### src/rtl/defines.v
`ifndef DEFINES_V
`define DEFINES_V
`define XLEN 64
`endif

### src/rtl/mem_wb_reg_pkg.sv
// Purpose: shared types for the MEM/WB pipeline register (state encoding, entry layout).
// Latency: n/a (types and helpers only).
// Backpressure: n/a.
`include "defines.v"

package mem_wb_reg_pkg;

  localparam int DATA_W = `XLEN;
  localparam int RD_W   = 5;

  typedef enum logic [1:0] {
    ST_EMPTY = 2'd0,
    ST_ONE   = 2'd1,
    ST_TWO   = 2'd2
  } state_t;

  typedef struct packed {
    logic [DATA_W-1:0] data;
    logic [RD_W-1:0]   rd;
    logic              wen;
  } entry_t;

  // Writeback value is resolved at capture time so each entry stores one result.
  function automatic entry_t make_entry(
    input logic              mem_read,
    input logic [DATA_W-1:0] load_data,
    input logic [DATA_W-1:0] alu_data,
    input logic [RD_W-1:0]   rd,
    input logic              wen
  );
    entry_t e;
    e.data = mem_read ? load_data : alu_data;
    e.rd   = rd;
    e.wen  = wen;
    return e;
  endfunction

endpackage

### src/rtl/mem_wb_reg_wb_entry.sv
// Purpose: load-enable register holding one writeback entry {data, rd, wen}.
// Latency: 1 cycle from load to q.
// Backpressure: none; holds its value whenever load is low.
// Ports: clk, rst (sync, active-high, clears to zero), load, d -> q.
module wb_entry
  import mem_wb_reg_pkg::*;
(
  input  logic   clk,
  input  logic   rst,
  input  logic   load,
  input  entry_t d,
  output entry_t q
);

  always_ff @(posedge clk) begin
    if (rst) begin
      q <= '0;
    end else if (load) begin
      q <= d;
    end
  end

endmodule

### src/rtl/mem_wb_reg.sv
// Purpose: MEM->WB pipeline register with a one-deep skid buffer (main + skid entries).
// Latency: 1 cycle from accept to outputs when empty or draining; strict FIFO order.
// Backpressure: in_ready is registered and drops only while both entries are full.
// Ports: clk/rst/flush; MEM side in_valid/in_ready + ex_result_out, m_data, m_mem_read,
//        rd_addr, rd_wen; WB side out_valid/out_ready + wb_data, wb_rd, wb_wen.
module mem_wb_reg
  import mem_wb_reg_pkg::*;
(
  input  logic              clk,
  input  logic              rst,
  input  logic              flush,
  input  logic              in_valid,
  output logic              in_ready,
  input  logic [`XLEN-1:0]  ex_result_out,
  input  logic [`XLEN-1:0]  m_data,
  input  logic              m_mem_read,
  input  logic [RD_W-1:0]   rd_addr,
  input  logic              rd_wen,
  output logic              out_valid,
  input  logic              out_ready,
  output logic [`XLEN-1:0]  wb_data,
  output logic [RD_W-1:0]   wb_rd,
  output logic              wb_wen
);

  state_t state;
  state_t state_nxt;
  entry_t in_entry;
  entry_t main_d;
  entry_t main_q;
  entry_t skid_q;
  logic   main_load;
  logic   skid_load;
  logic   accept;
  logic   consume;

  assign accept    = in_valid & in_ready;
  assign out_valid = (state != ST_EMPTY);
  assign consume   = out_valid & out_ready;
  assign in_entry  = make_entry(m_mem_read, m_data, ex_result_out, rd_addr, rd_wen);

  // Entry load controls. Flush suppresses every load so a same-cycle accept is dropped.
  always_comb begin
    main_load = 1'b0;
    skid_load = 1'b0;
    main_d    = in_entry;
    state_nxt = state;
    if (flush) begin
      state_nxt = ST_EMPTY;
    end else begin
      case (state)
        ST_EMPTY: begin
          if (accept) begin
            main_load = 1'b1;
            state_nxt = ST_ONE;
          end
        end
        ST_ONE: begin
          if (accept && consume) begin
            main_load = 1'b1;
          end else if (accept) begin
            skid_load = 1'b1;
            state_nxt = ST_TWO;
          end else if (consume) begin
            state_nxt = ST_EMPTY;
          end
        end
        ST_TWO: begin
          if (consume) begin
            main_load = 1'b1;
            main_d    = skid_q;
            state_nxt = ST_ONE;
          end
        end
        default: state_nxt = ST_EMPTY;
      endcase
    end
  end

  // in_ready is computed from the next state and registered, so out_ready has
  // no combinational route to in_ready.
  always_ff @(posedge clk) begin
    if (rst) begin
      state    <= ST_EMPTY;
      in_ready <= 1'b1;
    end else begin
      state    <= state_nxt;
      in_ready <= (state_nxt != ST_TWO);
    end
  end

  wb_entry u_main (
    .clk  (clk),
    .rst  (rst),
    .load (main_load),
    .d    (main_d),
    .q    (main_q)
  );

  wb_entry u_skid (
    .clk  (clk),
    .rst  (rst),
    .load (skid_load),
    .d    (in_entry),
    .q    (skid_q)
  );

  assign wb_data = main_q.data;
  assign wb_rd   = main_q.rd;
  // x0 writes flow through as normal entries but never enable the register file.
  assign wb_wen  = out_valid & main_q.wen & (main_q.rd != '0);

endmodule

### config.mk
export PLATFORM = asap7
export DESIGN_NAME = mem_wb_reg
export DESIGN_NICKNAME = d
export VERILOG_FILES = /design/src/rtl/mem_wb_reg_pkg.sv /design/src/rtl/mem_wb_reg_wb_entry.sv /design/src/rtl/mem_wb_reg.sv
export VERILOG_INCLUDE_DIRS = /design/src /design/src/rtl
export SDC_FILE = /design/constraint.sdc
export NUM_CORES = 1
export LEC_CHECK = 0
export CORE_ASPECT_RATIO = 0.75
export CORE_MARGIN = 1.2
export CORE_UTILIZATION = 50
export CORNER = BC
export CTS_CLUSTER_SIZE = 12
export DETAILED_ROUTE_END_ITERATION = 10
export DONT_BUFFER_PORTS = 1
export MAX_ROUTING_LAYER = M5
export PLACE_DENSITY_LB_ADDON = 0.05
export SLEW_MARGIN = 20
export SYNTH_ARGS = -nofsm -noshare
export SYNTH_HDL_FRONTEND = slang
export SYNTH_SLANG_ARGS = --single-unit
### constraint.sdc
# times in ps, capacitances in fF
create_clock -name clk -period 260 [get_ports clk]
set_input_delay 52 -clock clk [delete_from_list [all_inputs] [get_ports clk]]
set_output_delay 52 -clock clk [all_outputs]
set_load 1 [all_outputs]
### After elaboration in Yosys (flattened, before gate mapping)

Cells that the tools add are included.

| operators by class | value |
|---|---|
| bitwise logic cells | 4 |
| multiplexer cells | 19 |
| add/subtract/negate cells | 0 |
| $lt $le $gt $ge | 0 |
| reductions and logical operators | 4 |
| multipliers | 0 |
| equal/unequal tests | 3 |
| divide/modulo/power cells | 0 |
| shift-type cells | 0 |

Operators with widths:

| kind | number |
|---|---|
| 70-bit two-way mux | 3 |
| 64-bit two-way mux | 1 |
| 2-bit two-way mux | 6 |
| 1-bit two-way mux | 7 |
| 2-bit one-hot mux with 3 select lines | 1 |
| 5-bit nonzero test | 1 |
| 1-bit AND | 4 |
| 1-bit one-hot mux with 3 select lines | 1 |
| 2-bit by 1-bit == test with 1-bit output (second input constant) | 1 |
| 2-bit == test (second input constant) | 1 |
| 2-bit logical NOT | 1 |
| 2-bit != test (second input constant) | 1 |
| 2-bit nonzero test | 1 |
| 1-bit logical AND | 1 |

| word-level totals | value |
|---|---|
| word-level logic and storage cells | 38 |
| memory bits (read-only) | 0 |
| RAM bits | 0 |
| memories kept | 0 |
| register bits | 143 |
| output and inout port bits | 72 |
| bits of input ports | 140 |
| latch bits | 0 |

### Depth between registers and ports, before layout

Gate-level depths: netlist of the first run.

| depth | value |
|---|---|
| word-level depth | 8 |
| depth in mapped cells | 7 |

### Hierarchy

From an unflattened synthesis of the first run, not the netlist that was laid out.

| unflattened totals | value |
|---|---|
| cell total of the unflattened synthesis | 1096 |
| area total of the unflattened synthesis | 129.631 um^2 |

By module, submodules not included:

| module | cells an instance | area an instance (um^2) | instances |
|---|---|---|---|
| wb_entry | 373 | 46.846 | 2 |
| mem_wb_reg | 350 | 35.940 | 1 |

### Least setup slack after synthesis of the first run

No wires, ideal clock.

| path | value |
|---|---|
| path type | in2reg |
| from | input port out_ready |
| to | register u_skid.q[39] (netlist bit) |
| buffers on the path | 3 |
| arrival time | 176.6 ps |
| data required time | 244.8 ps |
| stages | 7 |
| setup slack | 68.2 ps |
| cells stage by stage | OR2x2 OR5x1 BUFx3 BUFx12f BUFx12f NAND2x1 OA211x2 |

| on the way | value |
|---|---|
| cells in the longest elaborated chain, start to end | 5 |

Ends and longest elaborated chain:

| element | RTL line | text |
|---|---|---|
| from (decl) | mem_wb_reg.sv:20 | `input logic out_ready,` |
| 1-bit AND | mem_wb_reg.sv:39 | `assign consume = out_valid & out_ready;` |
| 1-bit logical AND | mem_wb_reg.sv:59 | `if (accept && consume) begin` |
| 1-bit two-way mux | mem_wb_reg.sv:59 |  |
| 1-bit two-way mux | mem_wb_reg.sv:51 | `case (state)` |
| 1-bit two-way mux | mem_wb_reg.sv:48 | `if (flush) begin` |
| to (signal assigned) | mem_wb_reg_wb_entry.sv:17 | `q <= '0;` |
| to (signal assigned) | mem_wb_reg_wb_entry.sv:19 | `q <= d;` |
| to (decl) | mem_wb_reg_wb_entry.sv:12 | `output entry_t q` |

Every way passes these cells.
A chain may end at the register's enable or synchronous reset.

### Final worst setup path of the first run

| path | value |
|---|---|
| from | register state[1] |
| to | register u_main.q[8] (netlist bit) |

| on the way | value |
|---|---|
| cells in the longest elaborated chain, start to end | 6 |
| elaborated cells between the ends (all ways) | 13 |

Ends and longest elaborated chain:

| element | RTL line | text |
|---|---|---|
| from (decl) | mem_wb_reg.sv:26 | `state_t state;` |
| from (signal assigned) | mem_wb_reg.sv:87 | `state <= state_nxt;` |
| 2-bit nonzero test | mem_wb_reg.sv:38 | `assign out_valid = (state != ST_EMPTY);` |
| 1-bit AND | mem_wb_reg.sv:39 |  |
| 1-bit logical AND | mem_wb_reg.sv:59 |  |
| 1-bit two-way mux | mem_wb_reg.sv:59 |  |
| 1-bit one-hot mux with 3 select lines | mem_wb_reg.sv:51 |  |
| 1-bit two-way mux | mem_wb_reg.sv:48 |  |
| to (signal assigned) | mem_wb_reg_wb_entry.sv:17 |  |
| to (signal assigned) | mem_wb_reg_wb_entry.sv:19 |  |
| to (decl) | mem_wb_reg_wb_entry.sv:12 |  |

Several ways; a longest one is shown, not always the timed one.

==> results of run 1 <==
[registers in the layout, indices dropped and copies added, names as in the netlist]
signal	cells
state	2
u_main.q	70
u_skid.q	70
in_ready	1
[synthesized netlist by cell type]
cell,number
OA21x2,3
OR3x1,65
INVx3,1
AND5x2,1
OR5x1,2
OR4x1,3
DFFHQNx1,143
AND5x1,70
BUFx2,146
BUFx12f,4
AO21x1,134
BUFx6f,9
BUFx3,13
NAND2x1,72
INVx1,147
AND2x2,64
OR2x2,2
AND3x1,8
AND4x1,1
NOR2x1,2
AND2x4,1
AOI211x1,6
OA211x2,136
[worst max-delay path, stage by stage, from the launching register on]
cell	delay, ps
DFFHQNx1	56
INVx3	27
OR5x1	54
AND2x4	42
OA211x2	39
[worst max path at each step]
stage                   start           end  slack (ps)  cells after the start
finish               state[1]   u_main.q[8]           2                      4
CTS                  state[0]        wb_wen           8                      3
floorplan           out_ready  u_skid.q[39]          68                      7
detailed placement   state[1]  u_main.q[52]          23                      4
global placement     state[1]  u_main.q[50]          27                      4
global route         state[0]        wb_wen           1                      3
[power by group through the flow]
| stage | Clock [mW] | Combinational (mW) | Sequential (mW) |
|---|---|---|---|
| 6_report | 0.974 | 0.272 | 0.892 |
| 5_1_grt | 1.01 | 0.286 | 0.893 |
| 4_1_cts | 0.982 | 0.273 | 0.892 |
| 3_5_place_dp | 0 | 0.268 | 0.917 |
| 3_3_place_gp | 0 | 0.266 | 0.917 |
| 2_1_floorplan | 0 | 0.292 | 0.916 |
[stage by stage]
step	cell area [um2]	util	setup slack, ps	hold slack (ps)
final	117	0.509	2.23	5.56
after detailed placement	110	0.479	23.0	49.0
after CTS	117	0.509	7.71	2.88
after floorplan	119	-	68.2	50.5
after global routing	117	0.509	1.08	2.64
after global placement	110	0.479	26.7	48.9
[area by class of cell]
class,count,share of cell area
Clock buffer,25,0.0465
Clock inverter,7,0.00734
Inverter,148,0.0556
Multi-Input combinational cell,570,0.485
Sequential cell,143,0.356
Tap cell,96,0.0239
Timing Repair Buffer,32,0.0264
[cells by family after synthesis]
family	Yosys count	synth area share
and+or+nand+nor	291	0.234
AOI/OAI and AO/OA	279	0.243
DFF	143	0.350
buffers and inverters	320	0.173
[cell usage in the layout, fill, tap and decap left out]
master / n
AND2x4: 1
AND5x2: 1
OR5x1: 1
AOI211x1: 6
DFFHQNx1: 143
AND5x1: 70
BUFx24: 3
INVx2: 1
NOR2x1: 2
BUFx6f: 7
OR3x1: 65
OR4x2: 1
NAND2x1: 72
INVx1: 146
CKINVDCx5p33: 1
INVx3: 4
AND4x1: 1
BUFx2: 9
INVx5: 2
OR5x2: 1
OA211x2: 136
BUFx3: 17
BUFx12: 2
BUFx4: 1
OR2x2: 2
OR4x1: 2
AO21x1: 134
INVx6: 1
AND3x1: 8
BUFx4f: 2
AND2x2: 64
OA21x2: 3
BUFx10: 16
[metal layers]
| metal | global-route usage | up-vias | wire length, um |
|---|---|---|---|
| M7 | - | - | 0 |
| M6 | - | 0 | 0 |
| M5 | 0.0394 | 0 | 159 |
| M4 | 0.0384 | 128 | 319 |
| M3 | 0.176 | 640 | 1140 |
| M2 | 0.256 | 4647 | 1170 |
| M1 | - | 3269 | - |
[what timing repair did]
action                                 4_1_cts  5_1_grt
setup buffers                                0        0
endpoints found under the hold margin       13        0
hold buffers                                 8        0
==> results.yml, run 1 <==
timing:
  setup_tns_ps: 0
  final_max_slew_viol_count: 0
  fin_skew_ps: 2.97
  timing.fmax_mhz: 3880
  final-hold-violation-count: 0
  worst_pin_slew_ps: 131
  fin_crit_ps: 258
  setup_violations: 0
  fin_crit_sh: 0.991
  relSlewSlack: 0.591
  rsz0062_at_grt: "no"
final_layout:
  nFillCells: 1203
  seqCellArea_um2: 41.7
  nNetsFinal: 1052
  drive_above_1_share: 0.297
  multiInputGateArea_um2: 56.8
  area_growth_pct: -1.59
  fin_cells: 1021
  diodes: 0
grt:
  grt_pass1_vias: 8068
  grt_max_degree: 77
  grtUsageTotal: 0.135
  grt-ovfl-total: 0
  grt_first_pass_wirelength_mm: 4.23
setup_path:
  r2r-end: "u_main.q[8]"
  r2r_start: "state[1]"
  cp-start-kind: "flop"
  critical_path_arrival_ps: 316
  worstPathMaxFanout: 64
  rr_worst_depth: 4
  critPathKind: "reg2reg"
  cp.required_ps: 318
  r2r_slack_ps: 2
  end_kind: "flop"
placed_design:
  gp_congestion: 0.571
  port_buffers: 0
  dp.cells: 981
  dp.final_hpwl_mm: 1.80
yosys:
  synthTopCellsByArea: "DFFHQNx1, OA211x2, AO21x1"
  synth.distinct_cells: 23
  ys_seq_area_frac: 0.350
  avgSynthCellArea_um2: 0.115
  synth_top_cell_area_share: 0.350
  synth_warnings: 1
  yosysTopAreaCell: "DFFHQNx1"
  synth_cells: 1033
  synth_area_um2: 119
  synth_fp_nets: 1173
  ys_seq_elements: 143
hold_path:
  hold_start: "rst"
  hold_end: "u_main.q[1]"
  hold_path.class: "in2reg"
  hold_depth: 2
cts:
  clk_pin_slew_ps: 12
  cts_resized: 0
  cts_inserted_buffers: 17
  root_buffer: "BUFx4"
  insertion_delay_ps: 62
  cts_tree: "done"
  clkSinkCount: 143
  ctsHtreeMaxLevel: 4
  clk_path_buf_depth: 2
route:
  drt_iter0_markers: 247
  vias_per_cell: 8.51
  via_count: 8684
  drc_errors: 0
  first_pass_iters: 4
  post_drt_wl_per_cell_um: 2.74
  totalWireLength_mm: 2.80
  antenna_left: 0
floorplan:
  die_h_um: 15.8
  dieWidth_um: 20.2
  rows: 48
  die_area_um2: 319
  start_util: 0.518
  design.core.area_um2: 230
  io_pins: 212
power:
  power_density_nw_per_um2: 18200
  p_comb_frac: 0.127
  pwr-share-clk: 0.456
  p_sw_uw: 512
  leakage_nw: 77.5
  intPower_mw: 1.63
  ir_drop_mv: 5.90
  p_sw_frac: 0.240
  totalPowerFinal_mw: 2.14
  seq_power_share: 0.417
run:
  drv_cap: 0
run_status:
  status: "complete, no violations"
Power figures use the tool's default switching activity.
==> inputs of run 2 (changes only) <==
REMOVE_ABC_BUFFERS = 1   (was not set)
==> run 2 against run 1 <==
Wire length decreased by 1.6%. Via count decreased by 1.0%. Sequential cell count unchanged. Clock power increased by 8%. Design area increased by 0.14%. Clock skew increased by 1.1 ps. Sequential share of layout area about the same. Die area unchanged. Non-clock buffer count decreased by 3. Setup slack improved by 13 ps. Final cell count decreased by 0.29%. First-iteration DRC count increased by 0.81%. Critical endpoint is now wb_wen.
==> results.yml, run 2 (synthesis gave the netlist of run 1 again) <==
final_layout:
  nNetsFinal: 1049
  diodes: 0
  final_cell_mix: "INVx1, DFFHQNx1, OA211x2"
  area_growth_pct: -1.46
  layout_commonest_cell: "INVx1"
  top_regs: "u_main.q: 70 flops, u_skid.q: 70 flops, state: 2 flops"
  post-route-util: 0.510
  drive_above_1_share: 0.295
route:
  via_count: 8595
  totalWireLength_mm: 2.75
  post_drt_wl_per_cell_um: 2.70
  antenna_left: 0
  first_pass_iters: 3
  vias_per_cell: 8.44
  drc_errors: 0
  drt_iter0_markers: 249
floorplan:
  die_h_um: 15.8
  rows: 48
  io_pins: 212
  design.core.area_um2: 230
  start_util: 0.518
  die_area_um2: 319
  dieWidth_um: 20.2
timing:
  fin_crit_ps: 245
  rsz0062_at_grt: "no"
  fin_skew_ps: 4.04
  setup_violations: 0
  final-hold-violation-count: 0
  timing.fmax_mhz: 4090
  final_max_slew_viol_count: 0
  fin_crit_sh: 0.941
  worst_pin_slew_ps: 118
  relSlewSlack: 0.632
power:
  leakage_nw: 77.9
  ir_drop_mv: 5.61
  power_density_nw_per_um2: 18800
  totalPowerFinal_mw: 2.21
cts:
  root_buffer: "BUFx4"
  cts_inserted_buffers: 17
  cts_tree: "done"
  clk_path_buf_depth: 2
  ctsHtreeMaxLevel: 4
  clk_pin_slew_ps: 12
  cts_resized: 0
  insertion_delay_ps: 64
  clkSinkCount: 143
grt:
  grt_util_m4: 0.0339
  grt_first_pass_wirelength_mm: 4.17
  m2_usage: 0.247
  grt.busiest_layer: "M2"
  grt_util_m3: 0.185
  grt-ovfl-total: 0
  grt_pass1_vias: 8105
  grt_max_degree: 77
  grtUsageTotal: 0.133
setup_path:
  critPathKind: "reg2out"
  critical_path_arrival_ps: 193
  worstPathMaxFanout: 18
  end_kind: "output port"
  cp-start-kind: "flop"
  cp.required_ps: 208
run:
  drv_cap: 0
run_status:
  status: "complete, no violations"
placed_design:
  port_buffers: 0
  gp_congestion: 0.565
  dp.final_hpwl_mm: 1.71
hold_path:
  hold_path.class: "in2reg"
run 2: layout make-up:
cell class | instances | area (um2)
clock buffer | 26 | 6.05
clock inverter | 6 | 0.569
fill | 1238 | 113
inverter | 148 | 6.52
multi-input combinational | 570 | 56.8
sequential | 143 | 41.7
tap | 96 | 2.80
timing repair buffer | 29 | 2.95
run 2: where the power goes:
part           switching [mW]  internal (mW)
Clock                   0.370          0.679
Sequential             0.0136          0.878
Combinational           0.131          0.139
Total                   0.515           1.70
run 2: timing repair:
action	CTS	global route
setup buffers	0	0
endpoints found under the hold margin	13	0
hold buffers	8	0
run 2: routing by layer:
layer  wire [um]  up-vias
M6             0        0
M7             0        -
M2          1140     4557
M5           167        0
M1             -     3263
M4           273      121
M3          1170      654
run 2: path summary, 6_finish.rpt:
check | start | to | slack [ps] | depth (start not counted)
worst max-delay path | state[0] | wb_wen | 15 | 3
worst min-delay path | rst | u_main.q[3] | 5 | 2
worst max register to register | state[1] | u_skid.q[11] | 18 | 5
worst min register to register | u_main.q[5] | u_main.q[5] | 52 | 2
run 2: metrics by stage:
stage / setup WS [ps] / cells / cell area, um2 / hold WS [ps] / setup TNS [ps]
3_5_place_dp: 32.2 / 978 / 110 / 48.6 / 0
5_1_grt: 10.4 / 1018 / 117 / 2.21 / 0
6_report: 15.2 / 1018 / 117 / 4.67 / 0
4_1_cts: 15.1 / 1018 / 117 / 3.41 / 0
3_3_place_gp: 36.5 / 978 / 110 / 48.6 / 0
2_1_floorplan: -327 / 861 / 105 / 47.3 / -34437
run 2: worst max-delay path: stages, from the launching register on:
cell and delay [ps]:
DFFHQNx1 52, BUFx3 29, NAND2x1 15, OA211x2 30
